File: src/rtl/mei_gateway_pkg.sv
// mei_gateway_pkg: shared register map, per-source state encoding and the
// claim priority helper used by the external-interrupt gateway.
package mei_gateway_pkg;

   localparam logic [2:0] ADDR_TRIG     = 3'd0;
   localparam logic [2:0] ADDR_PEND     = 3'd1;
   localparam logic [2:0] ADDR_CLAIM    = 3'd2;
   localparam logic [2:0] ADDR_COMPLETE = 3'd3;
   localparam logic [2:0] ADDR_RAW      = 3'd4;

   localparam int CLAIM_VALID_BIT = 31;
   localparam int IDX_W           = 5;
   localparam int FILT_CNT_W      = 4;

   typedef enum logic [1:0] {
      ST_IDLE  = 2'd0,
      ST_PEND  = 2'd1,
      ST_INSVC = 2'd2
   } srcState_e;

   typedef struct packed {
      logic             valid;
      logic [IDX_W-1:0] idx;
   } claimPick_t;

   // Lowest-index set bit wins; scanning downwards lets the last hit stand.
   function automatic claimPick_t lowestPending(input logic [30:0] pend);
      claimPick_t pick;
      pick = '0;
      for (int i = 30; i >= 0; i--) begin
         if (pend[i]) begin
            pick.valid = 1'b1;
            pick.idx   = IDX_W'(i);
         end
      end
      return pick;
   endfunction

endpackage

File: src/rtl/mei_sync_filter.sv
// mei_sync_filter: one interrupt line through a SYNC_STAGES flop
// synchroniser, an optional glitch filter (MEI_GATE_FILTER_EN) and a
// previous-value flop. level_o is the level the gateway acts on, edge_o
// flags its rising edge.
module mei_sync_filter
   import mei_gateway_pkg::*;
#(
   parameter int SYNC_STAGES = 2
`ifdef MEI_GATE_FILTER_EN
   , parameter int FILTER_LEN = 4
`endif
) (
   input  logic i_CLK,
   input  logic i_RSTn,
   input  logic irq_i,
   output logic level_o,
   output logic edge_o
);

   logic [SYNC_STAGES-1:0] sync_q;
   logic                   prev_q;

   // Shift the raw request through the synchroniser chain.
   always_ff @(posedge i_CLK) begin
      if (!i_RSTn) begin
         sync_q <= '0;
      end else begin
         sync_q <= {sync_q[SYNC_STAGES-2:0], irq_i};
      end
   end

`ifdef MEI_GATE_FILTER_EN
   logic [FILT_CNT_W-1:0] cnt_q, cnt_d;
   logic                  filt_q, filt_d;

   // Toggle the filtered level only after FILTER_LEN disagreeing samples in a row.
   always_comb begin
      cnt_d  = '0;
      filt_d = filt_q;
      if (sync_q[SYNC_STAGES-1] != filt_q) begin
         if (cnt_q == FILT_CNT_W'(FILTER_LEN - 1)) begin
            filt_d = ~filt_q;
         end else begin
            cnt_d = cnt_q + 1'b1;
         end
      end
   end

   // Filter counter and filtered level registers.
   always_ff @(posedge i_CLK) begin
      if (!i_RSTn) begin
         cnt_q  <= '0;
         filt_q <= 1'b0;
      end else begin
         cnt_q  <= cnt_d;
         filt_q <= filt_d;
      end
   end

   assign level_o = filt_q;
`else
   assign level_o = sync_q[SYNC_STAGES-1];
`endif

   // Remember last cycle's level so a rising edge can be detected.
   always_ff @(posedge i_CLK) begin
      if (!i_RSTn) begin
         prev_q <= 1'b0;
      end else begin
         prev_q <= level_o;
      end
   end

   assign edge_o = level_o & ~prev_q;

endmodule

File: src/rtl/mei_gateway.sv
// mei_gateway: external-interrupt gateway in front of the CSR block.
// Per-source level/edge triggering, pending / in-service life cycle and a
// claim/complete register interface. Define MEI_GATE_FILTER_EN to add a
// FILTER_LEN-cycle glitch filter behind each synchroniser.
module mei_gateway
   import mei_gateway_pkg::*;
#(
   parameter int N_SRC       = 6,
   parameter int SYNC_STAGES = 2,
   parameter int FILTER_LEN  = 4
) (
   input  logic              i_CLK,
   input  logic              i_RSTn,
   input  logic [N_SRC-1:0]  i_IRQ_SRC,
   input  logic              i_BUS_EN,
   input  logic              i_BUS_WE,
   input  logic [2:0]        i_BUS_ADDR,
   input  logic [31:0]       i_BUS_WDATA,
   output logic [31:0]       o_BUS_RDATA,
   output logic              o_BUS_ACK,
   output logic [N_SRC-1:0]  o_MEI
);

`ifndef MEI_GATE_FILTER_EN
   localparam int unusedFilterLen = FILTER_LEN;
`endif

   logic [N_SRC-1:0] srcLevel;
   logic [N_SRC-1:0] srcEdge;

   srcState_e        state_q [N_SRC];
   srcState_e        state_d [N_SRC];
   logic [N_SRC-1:0] trig_q, trig_d;
   logic [N_SRC-1:0] rearm_q, rearm_d;
   logic             ack_q;
   logic [31:0]      rdata_q, rdata_d;

   logic             busRead, busWrite;
   logic [N_SRC-1:0] pendVec;
   logic [30:0]      pendWide;
   claimPick_t       pick;
   logic [N_SRC-1:0] claimHit, w1cHit, compHit;
   logic             unusedWdata;

   assign unusedWdata = ^i_BUS_WDATA;

   for (genvar g = 0; g < N_SRC; g++) begin : gSrc
      mei_sync_filter #(
         .SYNC_STAGES (SYNC_STAGES)
`ifdef MEI_GATE_FILTER_EN
         , .FILTER_LEN (FILTER_LEN)
`endif
      ) u_syncFilter (
         .i_CLK   (i_CLK),
         .i_RSTn  (i_RSTn),
         .irq_i   (i_IRQ_SRC[g]),
         .level_o (srcLevel[g]),
         .edge_o  (srcEdge[g])
      );
   end

   // Decode the bus access into per-source claim / W1C / complete strobes.
   always_comb begin
      busRead  = i_BUS_EN & ~i_BUS_WE;
      busWrite = i_BUS_EN & i_BUS_WE;
      pendVec  = '0;
      for (int n = 0; n < N_SRC; n++) begin
         pendVec[n] = (state_q[n] == ST_PEND);
      end
      pendWide             = '0;
      pendWide[N_SRC-1:0]  = pendVec;
      pick                 = lowestPending(pendWide);
      claimHit = '0;
      compHit  = '0;
      w1cHit   = '0;
      if (busWrite && (i_BUS_ADDR == ADDR_PEND)) begin
         w1cHit = i_BUS_WDATA[N_SRC-1:0] & trig_q;
      end
      for (int n = 0; n < N_SRC; n++) begin
         claimHit[n] = busRead && (i_BUS_ADDR == ADDR_CLAIM) && pick.valid
                       && (pick.idx == IDX_W'(n));
         compHit[n]  = busWrite && (i_BUS_ADDR == ADDR_COMPLETE)
                       && (i_BUS_WDATA[IDX_W-1:0] == IDX_W'(n));
      end
   end

   // Per-source life cycle and re-arm flag next state.
   always_comb begin
      state_d = state_q;
      rearm_d = rearm_q;
      for (int n = 0; n < N_SRC; n++) begin
         case (state_q[n])
            ST_IDLE: begin
               if (trig_q[n] ? srcEdge[n] : srcLevel[n]) begin
                  state_d[n] = ST_PEND;
               end
            end
            ST_PEND: begin
               if (claimHit[n]) begin
                  state_d[n] = ST_INSVC;
               end else if (!trig_q[n] && !srcLevel[n]) begin
                  state_d[n] = ST_IDLE;
               end else if (trig_q[n] && w1cHit[n] && !srcEdge[n]) begin
                  state_d[n] = ST_IDLE;
               end
            end
            ST_INSVC: begin
               if (compHit[n]) begin
                  state_d[n] = (rearm_q[n] || (trig_q[n] && srcEdge[n])) ? ST_PEND : ST_IDLE;
                  rearm_d[n] = 1'b0;
               end else if (trig_q[n] && srcEdge[n]) begin
                  rearm_d[n] = 1'b1;
               end
            end
            default: begin
               state_d[n] = ST_IDLE;
            end
         endcase
      end
      if (busWrite && (i_BUS_ADDR == ADDR_TRIG)) begin
         rearm_d = rearm_d & i_BUS_WDATA[N_SRC-1:0];
      end
   end

   // Trigger mode register update and read data selection.
   always_comb begin
      trig_d = trig_q;
      if (busWrite && (i_BUS_ADDR == ADDR_TRIG)) begin
         trig_d = i_BUS_WDATA[N_SRC-1:0];
      end
      rdata_d = '0;
      if (busRead) begin
         case (i_BUS_ADDR)
            ADDR_TRIG: rdata_d[N_SRC-1:0] = trig_q;
            ADDR_PEND: rdata_d[N_SRC-1:0] = pendVec;
            ADDR_CLAIM: begin
               if (pick.valid) begin
                  rdata_d[CLAIM_VALID_BIT] = 1'b1;
                  rdata_d[IDX_W-1:0]       = pick.idx;
               end
            end
            ADDR_RAW:  rdata_d[N_SRC-1:0] = srcLevel;
            default:   rdata_d = '0;
         endcase
      end
   end

   // Gateway state registers; reset drops all pending and in-service state.
   always_ff @(posedge i_CLK) begin
      if (!i_RSTn) begin
         for (int n = 0; n < N_SRC; n++) begin
            state_q[n] <= ST_IDLE;
         end
         trig_q  <= '0;
         rearm_q <= '0;
         ack_q   <= 1'b0;
         rdata_q <= '0;
      end else begin
         state_q <= state_d;
         trig_q  <= trig_d;
         rearm_q <= rearm_d;
         ack_q   <= i_BUS_EN;
         rdata_q <= rdata_d;
      end
   end

   assign o_MEI       = pendVec;
   assign o_BUS_ACK   = ack_q;
   assign o_BUS_RDATA = rdata_q;

endmodule
File: config.mk
export PLATFORM = asap7
export DESIGN_NAME = mei_gateway
export DESIGN_NICKNAME = d
export VERILOG_FILES = /design/src/rtl/mei_gateway_pkg.sv /design/src/rtl/mei_sync_filter.sv /design/src/rtl/mei_gateway.sv
export SDC_FILE = /design/constraint.sdc
export NUM_CORES = 1
export LEC_CHECK = 0
export BUFFER_PORTS_ARGS = -buffer_cell BUFx4_ASAP7_75t_R
export CAP_MARGIN = 20
export CORE_MARGIN = 2.5
export CORE_UTILIZATION = 50
export CORNER = BC
export DETAILED_ROUTE_END_ITERATION = 8
export GPL_TIMING_DRIVEN = 0
export PLACE_DENSITY = 0.87
export SLEW_MARGIN = 5
export SYNTH_ARGS = -nofsm -noshare
export SYNTH_HDL_FRONTEND = slang
export SYNTH_SLANG_ARGS = --single-unit
File: constraint.sdc
# times in ps, capacitances in fF
create_clock -name i_CLK -period 260 [get_ports i_CLK]
set_clock_uncertainty 10 [all_clocks]
set_input_delay 26 -clock i_CLK [delete_from_list [all_inputs] [get_ports i_CLK]]
set_output_delay 26 -clock i_CLK [all_outputs]
set_load 2 [all_outputs]
; ---- Yosys cells after proc, flatten, opt, wreduce, memory -nomap -nowiden
; Index checks and enable logic that the tools add are counted.
[classes]
addsub = 0
mul = 0
div = 0
order_cmp = 0
n_eq_ne = 44
shift = 0
mux = 78
bitwise_logic = 17
n_reduce_logical = 82
[ops]
columns = op, n
row1 = $mux W2, 30
row2 = $mux W6, 8
row3 = $logic_and A1 B1 Y1, 41
row4 = $pmux W2 S3, 6
row5 = $mux W1, 31
row6 = $ne A2 B2 Y1 const B, 12
row7 = $ne A4 B1 Y1 const B, 6
row8 = $reduce_and A3 Y1, 7
row9 = $eq A5 B2 Y1 const B, 4
row10 = $eq A5 B3 Y1 const B, 4
row11 = $pmux W5 S4, 1
row12 = $logic_not A1 Y1, 18
row13 = $and A6 B6 Y6, 2
row14 = $eq A2 B1 Y1 const B, 6
row15 = $eq A2 B2 Y1 const B, 6
row16 = $logic_not A2 Y1, 6
row17 = $eq A5 B1 Y1 const B, 2
row18 = $logic_not A5 Y1, 2
row19 = $and A1 B1 Y1, 8
row20 = $not A1 Y1, 7
row21 = $eq A3 B2 Y1 const B, 2
row22 = $logic_or A1 B1 Y1, 6
row23 = $mux W5, 1
row24 = $eq A3 B1 Y1 const B, 1
row25 = other kinds (4), 4
[word_totals]
register_bits = 75
latchBits = 0
ramBits = 0
mem_bits_ro = 0
inputBits = 45
out_inout_bits = 39
wordCells = 245
n_memories = 0

; ---- Logic depth before layout (Yosys ltp)
; Gate-level depths: netlist (run 1).
[logic_depth]
word_depth = 11
depth_mapped = 7
depth_no_buf = 6

; ---- Hierarchy
; Synthesis (run 1) repeated with hierarchy kept, for this count alone.
[hier_totals]
hier_cells = 350
area_unflattened_um2 = 41.830
[by_module_without_submodules]
columns = module, n_inst, cells_per_inst, area_each_um2, seq_area_each_um2
row1 = mei_gateway, 1, 296, 32.995, 9.331
row2 = mei_sync_filter, 6, 9, 1.473, 0.875

; ---- Worst setup path before layout (run 1)
; OpenSTA, ideal clock, no wires.
[synth_path]
path_kind = register -> register
from = register state_q[4] (netlist name)
to = register state_q[6] (netlist name)
setup_time_ps = 10.1
t_arrival_ps = 176.9
required_time_ps = 239.9
setup_slack_ps = 63.0
stages_incl_launch_ff = 6
n_path_buf = 0
synth_period_minus_slack_ps = 197.0
cell_sequence = DFFHQNx1 > INVx1 > AOI22x1 > AOI221x1 > OA221x2 > OA211x2
[synth_between]
elab_chain_len = 9
elab_cells_between_ends = 12
classes_between = eq/ne: 3 / mux: 6 / reduce/logical: 3
[synth_rtl]
columns = item, line_no
row1 = from (decl), mei_gateway.sv:31  ; srcState_e state_q [N_SRC];
row2 = from (signal assigned), mei_gateway.sv:159  ; state_q <= state_d;
row3 = $eq A2 B1 Y1 (*), mei_gateway.sv:68  ; pendVec[n] = (state_q[n] == ST_PEND);
row4 = $mux W6 (*) (4 in a row), mei_gateway_pkg.sv:31  ; if (pend[i]) begin
row5 = $eq A5 B2 Y1 or $logic_and A1 B1 Y1 (tied branches), "mei_gateway.sv:81, mei_gateway.sv:80"
row6 = $logic_and A1 B1 Y1 (*), mei_gateway.sv:81  ; && (pick.idx == IDX_W'(n));
row7 = $ne A4 B1 Y1 (no line) or $mux W2 (tied branches), --
row8 = $reduce_and A3 Y1 (no line) or $pmux W2 S3 (tied branches), --
; Every way passes the cells marked *; elsewhere a longest branch is shown, timed or not.
; A chain may end at the register's enable or synchronous reset.

; ---- Final worst setup path (run 1)
[layout_path]
from = register state_q[2] (netlist name)
to = register state_q[6] (netlist name)
[layout_between]
elab_chain_len = 10
elab_cells_between_ends = 13
classes_between = eq/ne: 3 / mux: 7 / reduce/logical: 3
[layout_rtl]
columns = item, line_no
row1 = $eq A2 B1 Y1 (*), mei_gateway.sv:68
row2 = $mux W6 (*) (5 in a row), mei_gateway_pkg.sv:31
row3 = $eq A5 B2 Y1 or $logic_and A1 B1 Y1 (tied branches), "mei_gateway.sv:81, mei_gateway.sv:80"
row4 = $logic_and A1 B1 Y1 (*), mei_gateway.sv:81
row5 = $ne A4 B1 Y1 (no line) or $mux W2 (tied branches), --
row6 = $reduce_and A3 Y1 (no line) or $pmux W2 S3 (tied branches), --
; Marks and branches as above.

==> results by group, run 1 <==
Clock network
  – Clock buffer count from CTS: 5
  – H-Tree Depth: 2
  – Postcts setup bufs: 0
  – Insertion delay to the later sink of the worst-skew pair: between 40 and 50 ps
  – Reg clk slew, reported paths: between 30 and 40 ps
  – Clock Tree Buf Depth: 2
  – # clock sinks: 50
  – CTS Root Cell: BUFx2
  – TritonCTS clock tree: built

Yosys
  – Asr flop ratio synth: 0%
  – Register area share after synthesis: roughly 36%
  – Netlist cell types: 40
  – Post-synth top area share: between 30% and 40%
  – Seq cells post-synth: 50
  – Largest area contributor in the netlist: DFFHQNx1
  – Top post-synthesis cells by area: DFFHQNx1 (36%), AND2x2 (5.5%), BUFx2 (5.5%), INVx1 (4.7%), NOR2x1 (4.1%)
  – Most used DFF post-synth: DFFHQNx1
  – Cells after Synth: 321
  – Ys Warns: 1
  – Mapped Area: roughly 40 sq um
  – Synthesized area per cell: 0.1250 sq um

Route
  – DR WL M4: between 80 and 90 um
  – Via count: about 2900
  – Routed wl M3: just over 400 um
  – Residual DRC count: 0
  – DR iter-0 viols: between 90 and 100
  – Avg WL per Cell: 1.870 um
  – DR pass1 iterations: 4
  – Vias/cell: around 6.4
  – Routed wire length: approximately 860 um
  – Final antenna-violating net count: 0
  – Routed M2 length: 307 um

Worst setup path
  – Worst R2R Setup Slack: 50 ps
  – Critical path type: register to register
  – Crit end category: register
  – Worst endpoint required time: a little under 300 ps
  – Crit path max fanout: 8
  – FF-to-FF path depth: 5
  – FF-to-FF Start: state_q[2]
  – Worst flop-to-flop path endpoint: state_q[6]
  – CP startpoint kind: register
  – WP data arrival: 241 ps

Min path
  – Hold path depth: 4
  – Hold Path Origin: i_BUS_ADDR[1]
  – HP Class: primary input to register
  – Worst Hold Endpoint: o_BUS_RDATA[5]

Placement
  – GP Congestion: approximately 0.60
  – IO Port Bufs: 30
  – Post-DP HPWL: about 690 um

Floorplan
  – Row count: 32
  – Core area: 76.98 sq um
  – Die Y: approximately 14 um
  – I/O pin count: 84
  – Die Footprint: 194.8 sq um
  – Initial Utilization: between 50% and 60%
  – Die width: about 14 um

Power
  – Sw frac: a little over a quarter
  – Reg power frac: between 50% and 60%
  – Power per Cell Area: about 12000 nW/um^2
  – Net Sw Power: 151.9 uW
  – Clock power frac: 30.1%
  – Logic pwr share: 17.4%
  – Peak VDD IR: ~3.4 mV
  – Leak: roughly 31 nW
  – Int Power: 427.3 uW

Global routing
  – Global-route wire length before repair: 1354 um
  – Grt ovf: 0
  – Vias in the first global route: roughly 2700
  – Overall Global Routing Usage: roughly 5.4%
  – Largest net degree at the start of global routing: 15

Final layout
  – Final #Nets: ~440
  – Most common cell after layout, fill and taps aside: BUFx2
  – Commonest cells after routing, fill and taps aside: BUFx2 (52), DFFHQNx1 (50), INVx1 (43)
  – Area Overhead vs Synth: 19.99%
  – Ratio of cells with drive above 1 in the final layout: ~43%
  – Antenna Cells: 0

Timing
  – Hold_ws: around 2.2 ps
  – RSZ-0062 raised after global routing: no
  – Slew HR: 73.81%
  – Final period util: a little over 80%
  – Sum Neg Setup Slack: 0 ps
  – Slew Limit Fails: 0
  – Max Fclk: ~4800 MHz
  – Hold Fails Final Rpt: 0
  – Setup violators final: 0
  – Measured slew at the worst slew-check pin: ~84 ps
  – Final worst path period need: between 200 and 250 ps

Job
  – Max-cap violations: 0

Run status
  – Status: finished clean
## stage by stage
stage	cell area [sq um]	util, %	std cells	setup WS [ps]	total power, mW
6_report	48.13	62.52	462	50.10	0.5792
5_1_grt	48.13	62.52	462	45.00	0.5942
4_1_cts	48.13	62.52	462	52.37	0.5795
3_5_place_dp	46.09	59.87	439	50.28	0.4093
3_3_place_gp	46.09	59.87	439	50.65	0.4084
2_1_floorplan	41.16	-	345	62.97	0.3854
## repair_timing
item / CTS / global route
endpoints found under the setup margin: 0 / 0
hold buffers: 16 / 0
resized for setup: 0 / 0
hold endpoints to repair: 9 / 0
## final cells by class
class / instances / area (sq um)
Tie cell: 25 / 1.094
Multi-Input combinational cell: 185 / 20.24
Tap cell: 64 / 1.866
Sequential cell: 50 / 14.58
Clock buffer: 7 / 0.8748
Fill cell: 436 / 28.85
Timing Repair Buffer: 46 / 4.228
Inverter: 49 / 2.274
Buffer: 36 / 2.974
## critical path: stages, from the launching register on
cell	delay, ps
DFFHQNx1	52
INVx2	17
AO211x2	26
AOI221x1	41
OA221x2	41
OA211x2	22
## power by group through the flow
| stage | registers, mW | clock network (mW) | logic, mW |
|---|---|---|---|
| detailed placement | 0.315 | 0 | 0.0943 |
| global route | 0.305 | 0.184 | 0.106 |
| floorplan | 0.314 | 0 | 0.0713 |
| global placement | 0.315 | 0 | 0.0935 |
| CTS | 0.304 | 0.176 | 0.0996 |
| finish | 0.304 | 0.174 | 0.101 |
## worst max-delay path by stage
stage                     cells past startpoint    endpoint  slack (ps)        from
after floorplan                               5  state_q[6]          63  state_q[4]
after global placement                        5  state_q[6]          51  state_q[4]
after detailed placement                      5  state_q[6]          50  state_q[4]
after CTS                                     5  state_q[6]          52  state_q[2]
after global routing                          5  state_q[6]          45  state_q[2]
final                                         5  state_q[6]          50  state_q[2]
## layer usage
| layer | GRT usage, % | part of all wire (%) |
|---|---|---|
| M2 | 11.35 | 36 |
| M3 | 10.61 | 48 |
| M4 | 1.964 | 10 |
| M5 | 2.206 | 6.1 |
| M6 | 0 | 0 |
| M7 | 0 | 0 |
## cells in the mapped netlist, drive strengths merged (2+ instances only)
cell type / n
AND5: 2
OA222: 6
OR3: 16
AND2: 26
INV: 49
AOI21: 10
AO22: 3
OR2: 5
DFFHQN: 50
AND3: 8
NAND2: 19
AO21: 5
AOI22: 4
OA211: 13
BUF: 36
OA221: 2
OA21: 15
OA31: 2
OR4: 4
NOR2: 19
AOI211: 5
AO221: 3
OAI21: 12
## logic make-up (layout without fill, tap and decap cells)
group                    after synthesis  in the layout  share of synthesized area, %
AND/OR/NAND/NOR                      101            101                         23.01
buffers and inverters                 85            138                         13.09
AO/OA/AOI/OAI                         83             83                         27.12
flip-flops                            50             50                         36.35
adder cells (fa/ha/maj)                1              1                        0.3272
other                                  1             25                        0.1091
## state kept, by name, summed over array words and instances, names as in the netlist
signal                    count
gSrc.u_syncFilter.prev_q      6
gSrc.u_syncFilter.sync_q     12
o_BUS_ACK                     1
o_BUS_RDATA                   7
rearm_q                       6
state_q                      12
trig_q                        6
No activity file was read; power rests on OpenSTA's default activity.
==> run 2, diff against run 1 <==
clock period = 219 ps   (was 260 ps; I/O delays follow)
==> run 2 against run 1 <==
  * Die area stayed put
  * Clock power is 19% higher
  * Non-clock buffer count is 3 higher
  * Clock-buffer cell count stayed put
  * Design area is 0.45% higher
  * Via count is 0.44% lower
  * Sequential power is 19% higher
  * Critical path depth stayed put
  * Utilization is 0.28 points higher
  * Maximum frequency hardly changed
  * Largest power group unchanged
  * Highest routed layer unchanged
==> results by group, run 2 (synthesis results as in run 1) <==
Floorplan
  – Die width: 13.96 um
  – Die Y: about 14 um
  – Row count: 32
  – I/O pin count: 84
  – Core area: 76.98 sq um
  – Initial Utilization: 52.10%
  – Die Footprint: 194.8 sq um

Final layout
  – Antenna Cells: 0
  – Ratio of cells with drive above 1 in the final layout: between 40% and 50%
  – Layout Cells excl Fill: 465
  – Commonest cells after routing, fill and taps aside: BUFx2 (55), DFFHQNx1 (50), INVx1 (43)
  – Fill cells: approximately 440
  – Most common cell after layout, fill and taps aside: BUFx2
  – Area Overhead vs Synth: 20.54%
  – Final #Nets: roughly 450

Clock network
  – # clock sinks: 50
  – CTS Root Cell: BUFx2
  – Insertion delay to the later sink of the worst-skew pair: 43 ps
  – Clock Tree Buf Depth: 2
  – Reg clk slew, reported paths: 32 ps
  – Post-cts resize count: 0
  – H-Tree Depth: 2
  – Clock buffer count from CTS: 5
  – TritonCTS clock tree: built

Run status
  – Status: finished clean

Worst setup path
  – CP startpoint kind: register
  – WP data arrival: between 200 and 250 ps
  – Crit path max fanout: 8
  – Crit end category: register
  – Worst endpoint required time: approximately 250 ps
  – Critical path type: register to register

Global routing
  – Grt ovf: 0
  – Overall Global Routing Usage: 5.394%
  – GRT M3 Usage: between 10% and 20%
  – Top Usage Layer GRT: M2
  – M2 usage: roughly 11%
  – Global-route wire length before repair: 1357 um
  – Largest net degree at the start of global routing: 15
  – GRT M4 Usage: slightly below 2%
  – Vias in the first global route: 2713

Timing
  – Slew Limit Fails: 0
  – Hold Fails Final Rpt: 0
  – Post-route setup slack: around 8.9 ps
  – Measured slew at the worst slew-check pin: 83.53 ps
  – Sum Neg Setup Slack: 0 ps
  – Final worst path period need: 210.1 ps
  – Setup violators final: 0
  – Slew HR: about 74%
  – RSZ-0062 raised after global routing: no
  – Final period util: between 90% and 100%
  – Max Fclk: 4761 MHz

Placement
  – Dpl cells: between 400 and 500
  – Post-DP HPWL: between 600 and 700 um
  – GP Congestion: around 0.60
  – Pre-CTS setup slack: 9.276 ps
  – IO Port Bufs: 30

Job
  – Max-cap violations: 0

Route
  – Routed wire length: a little under 900 um
  – Via count: about 2900
  – DR pass1 iterations: 4
  – Residual DRC count: 0
  – Vias/cell: 6.286
  – Final antenna-violating net count: 0
  – Avg WL per Cell: roughly 1.9 um
  – DR iter-0 viols: ~100

Min path
  – HP Class: primary input to register

Power
  – Leak: around 30 nW
  – Power per Cell Area: 14250 nW/um^2
  – Peak VDD IR: 3.995 mV
[run 2: changes by cell type in the layout (fill, tap and decap cells not counted)]
| cell | previous run | this run |
|---|---|---|
| BUFx2 | 52 | 55 |
[run 2: timing repair]
action / CTS / global route
setup buffers: 0 / 0
endpoints found under the hold margin: 9 / 2
hold buffers: 17 / 2
[run 2: worst max-delay path: stages (launching register included)]
cell      delay (ps)
DFFHQNx1          52
INVx2             17
AO211x2           26
AOI221x1          40
OA221x2           41
OA211x2           22
[run 2: worst paths after layout]
path	start	to	slack [ps]	depth (start not counted)
max	state_q[2]	state_q[6]	9	5
min	i_BUS_WDATA[1]	trig_q[1]	2	4
max reg2reg	state_q[2]	state_q[6]	9	5
min reg2reg	gSrc[2].u_syncFilter.sync_q[0]	gSrc[2].u_syncFilter.sync_q[1]	24	1
[run 2: metrics by stage]
| stage | utilization (%) | power (mW) | cell area (sq um) | hold slack, ps |
|---|---|---|---|---|
| final | 62.80 | 0.6891 | 48.35 | 1.919 |
| after global routing | 62.80 | 0.7067 | 48.35 | 0.6846 |
| after CTS | 62.61 | 0.6883 | 48.20 | 0.7698 |
| after detailed placement | 59.87 | 0.4859 | 46.09 | 23.08 |
| after global placement | 59.87 | 0.4848 | 46.09 | 22.90 |
| after floorplan | - | 0.4576 | 41.16 | 14.05 |
[run 2: area by class of cell]
cell class,instances,area (sq um),share of cell area [%]
Buffer,36,2.974,6.152
Clock buffer,7,0.8748,1.809
Sequential cell,50,14.58,30.16
Multi-Input combinational cell,185,20.24,41.86
Tap cell,64,1.866,3.860
Tie cell,25,1.094,2.262
Inverter,49,2.274,4.704
Timing Repair Buffer,49,4.447,9.198
[run 2: where the power goes]
group	internal (mW)	total (mW)	leakage [nW]	switching, mW
combinational	0.0588	0.121	21.8	0.0620
sequential	0.352	0.361	8.18	0.00944
clock	0.0979	0.207	0.718	0.109
[run 2: per-layer routing]
metal  wire length (um)  up-vias
M7                    0        -
M6                    0        0
M5                   56        0
M4                   86       56
M3                  415      195
M2                  310     1477
M1                    -     1195
==> run 3, diff against run 2 <==
HOLD_SLACK_MARGIN = 10.0   (was unset)
==> run 3 against run 2 <==
  * Maximum frequency decreased by 0.54%
  * Largest power group unchanged
  * Critical endpoint unchanged
  * Design area rose by 2.1%
  * First-iteration DRC count is 2.9% higher
==> results by group, run 3 (synthesis results as in run 1) <==
Global routing
  – Overall Global Routing Usage: 5.541%
  – Global-route wire length before repair: between 1000 and 1500 um
  – Largest net degree at the start of global routing: 15
  – Grt ovf: 0
  – Vias in the first global route: 2797

Worst setup path
  – Worst endpoint required time: roughly 250 ps
  – Worst path slowest cell: DFFHQNx1
  – Crit path max fanout: 8
  – Delay-heaviest family, CP: compound AO/OA/AOI/OAI gates
  – WP data arrival: roughly 240 ps
  – Critical path type: register to register
  – CP bufs+invs: 1
  – CP Cell Sequence: INVx2 > AO211x2 > AOI221x1 > OA221x2 > OA211x2
  – Slowest Stage Delay on Critical Path: about 52 ps
  – Worst R2R Setup Slack: between 7 and 8 ps
  – CP startpoint kind: register
  – Crit end category: register

Route
  – DR pass1 iterations: 4
  – Final antenna-violating net count: 0
  – Residual DRC count: 0
  – Avg WL per Cell: 1.848 um
  – DR WL M4: approximately 96 um
  – Via count: 2982
  – DR top layer: M5
  – Routed M2 length: approximately 310 um
  – Routed wire length: roughly 890 um
  – DR iter-0 viols: ~110
  – Vias/cell: between 6 and 7
  – Routed wl M3: ~430 um

Floorplan
  – Die width: between 10 and 15 um
  – I/O pin count: 84
  – Die Y: 13.96 um
  – Core area: between 70 and 80 sq um
  – Initial Utilization: a little over half
  – Die Footprint: 194.8 sq um
  – Row count: 32

Clock network
  – Insertion delay to the later sink of the worst-skew pair: about 43 ps
  – Clock buffer count from CTS: 5
  – CTS Root Cell: BUFx2
  – Clock Tree Buf Depth: 2
  – Postcts setup bufs: 0
  – H-Tree Depth: 2
  – Reg clk slew, reported paths: around 32 ps
  – # clock sinks: 50
  – TritonCTS clock tree: built

Timing
  – Final period util: around 96%
  – Sum Neg Setup Slack: 0 ps
  – Slew Limit Fails: 0
  – Slew HR: between 70% and 80%
  – RSZ-0062 raised after global routing: no
  – Setup violators final: 0
  – Max Fclk: 4735 MHz
  – Hold Fails Final Rpt: 0
  – Final worst path period need: 211.2 ps
  – Measured slew at the worst slew-check pin: around 84 ps

Final layout
  – Antenna Cells: 0
  – Final #Nets: 460
  – Commonest cells after routing, fill and taps aside: BUFx2 (69), DFFHQNx1 (50), INVx1 (43)
  – Area Overhead vs Synth: 23.08%
  – Most common cell after layout, fill and taps aside: BUFx2
  – Core Util, Final: approximately 64%
  – Ratio of cells with drive above 1 in the final layout: between 40% and 50%

Power
  – Total power: ~690 uW
  – Peak VDD IR: between 3 and 4 mV
  – Power per Cell Area: approximately 14000 nW/um^2
  – Leak: approximately 31 nW

Placement
  – GP Congestion: between 0.6 and 0.7
  – IO Port Bufs: 30
  – Post-DP HPWL: 691.6 um

Run status
  – Status: finished clean

Min path
  – HP Class: primary input to register

Job
  – Max-cap violations: 0
## run 3: changes by cell type in the layout (fill, tap and decap cells not counted)
cell and delta:
BUFx2 +14
## run 3: path summary, 6_finish.rpt
| check | start | end | cells past startpoint |
|---|---|---|---|
| max | state_q[2] | state_q[6] | 5 |
| min | i_BUS_WE | state_q[2] | 5 |
| max reg2reg | state_q[2] | state_q[6] | 5 |
| min reg2reg | gSrc[2].u_syncFilter.sync_q[0] | gSrc[2].u_syncFilter.sync_q[1] | 1 |
## run 3: tightest hold or removal path, delay by kind of cell
kind                   cells  cell delay, ps
AOI/OAI and AO/OA          1               9
buffers and inverters      2              26
and+or+nand+nor            2              20
## run 3: metal layers
metal  track usage, %  vias up
M5              2.309        0
M6                  0        0
M1                  -     1223
M2              11.40     1507
M7                  0        -
M3              11.12      199
M4              2.065       53
## run 3: area by class of cell
type / instances / area (sq um)
fill: 430 / 27.61
timing repair buffer: 63 / 5.468
inverter: 49 / 2.274
tie: 25 / 1.094
sequential: 50 / 14.58
multi-input combinational: 185 / 20.24
clock buffer: 7 / 0.8748
tap: 64 / 1.866
buffer: 36 / 2.974
## run 3: repair_timing
| action | 4_1_cts | 5_1_grt |
|---|---|---|
| hold buffers | 33 | 0 |
| hold endpoints to repair | 21 | 0 |
| resized for setup | 0 | 0 |
## run 3: stage by stage
step	instance area, sq um	hold slack (ps)	setup slack [ps]	cells
after floorplan	41.16	14.05	21.97	345
after global placement	46.09	22.90	9.653	439
after detailed placement	46.09	23.08	9.276	439
after CTS	49.37	10.93	11.37	479
after global routing	49.37	11.79	4.059	479
final	49.37	11.90	7.794	479
## run 3: power by group
| part | total [mW] | internal [mW] | switching [mW] |
|---|---|---|---|
| sequential | 0.361 | 0.352 | 0.00946 |
| combinational | 0.126 | 0.0624 | 0.0633 |
| clock | 0.208 | 0.0978 | 0.110 |
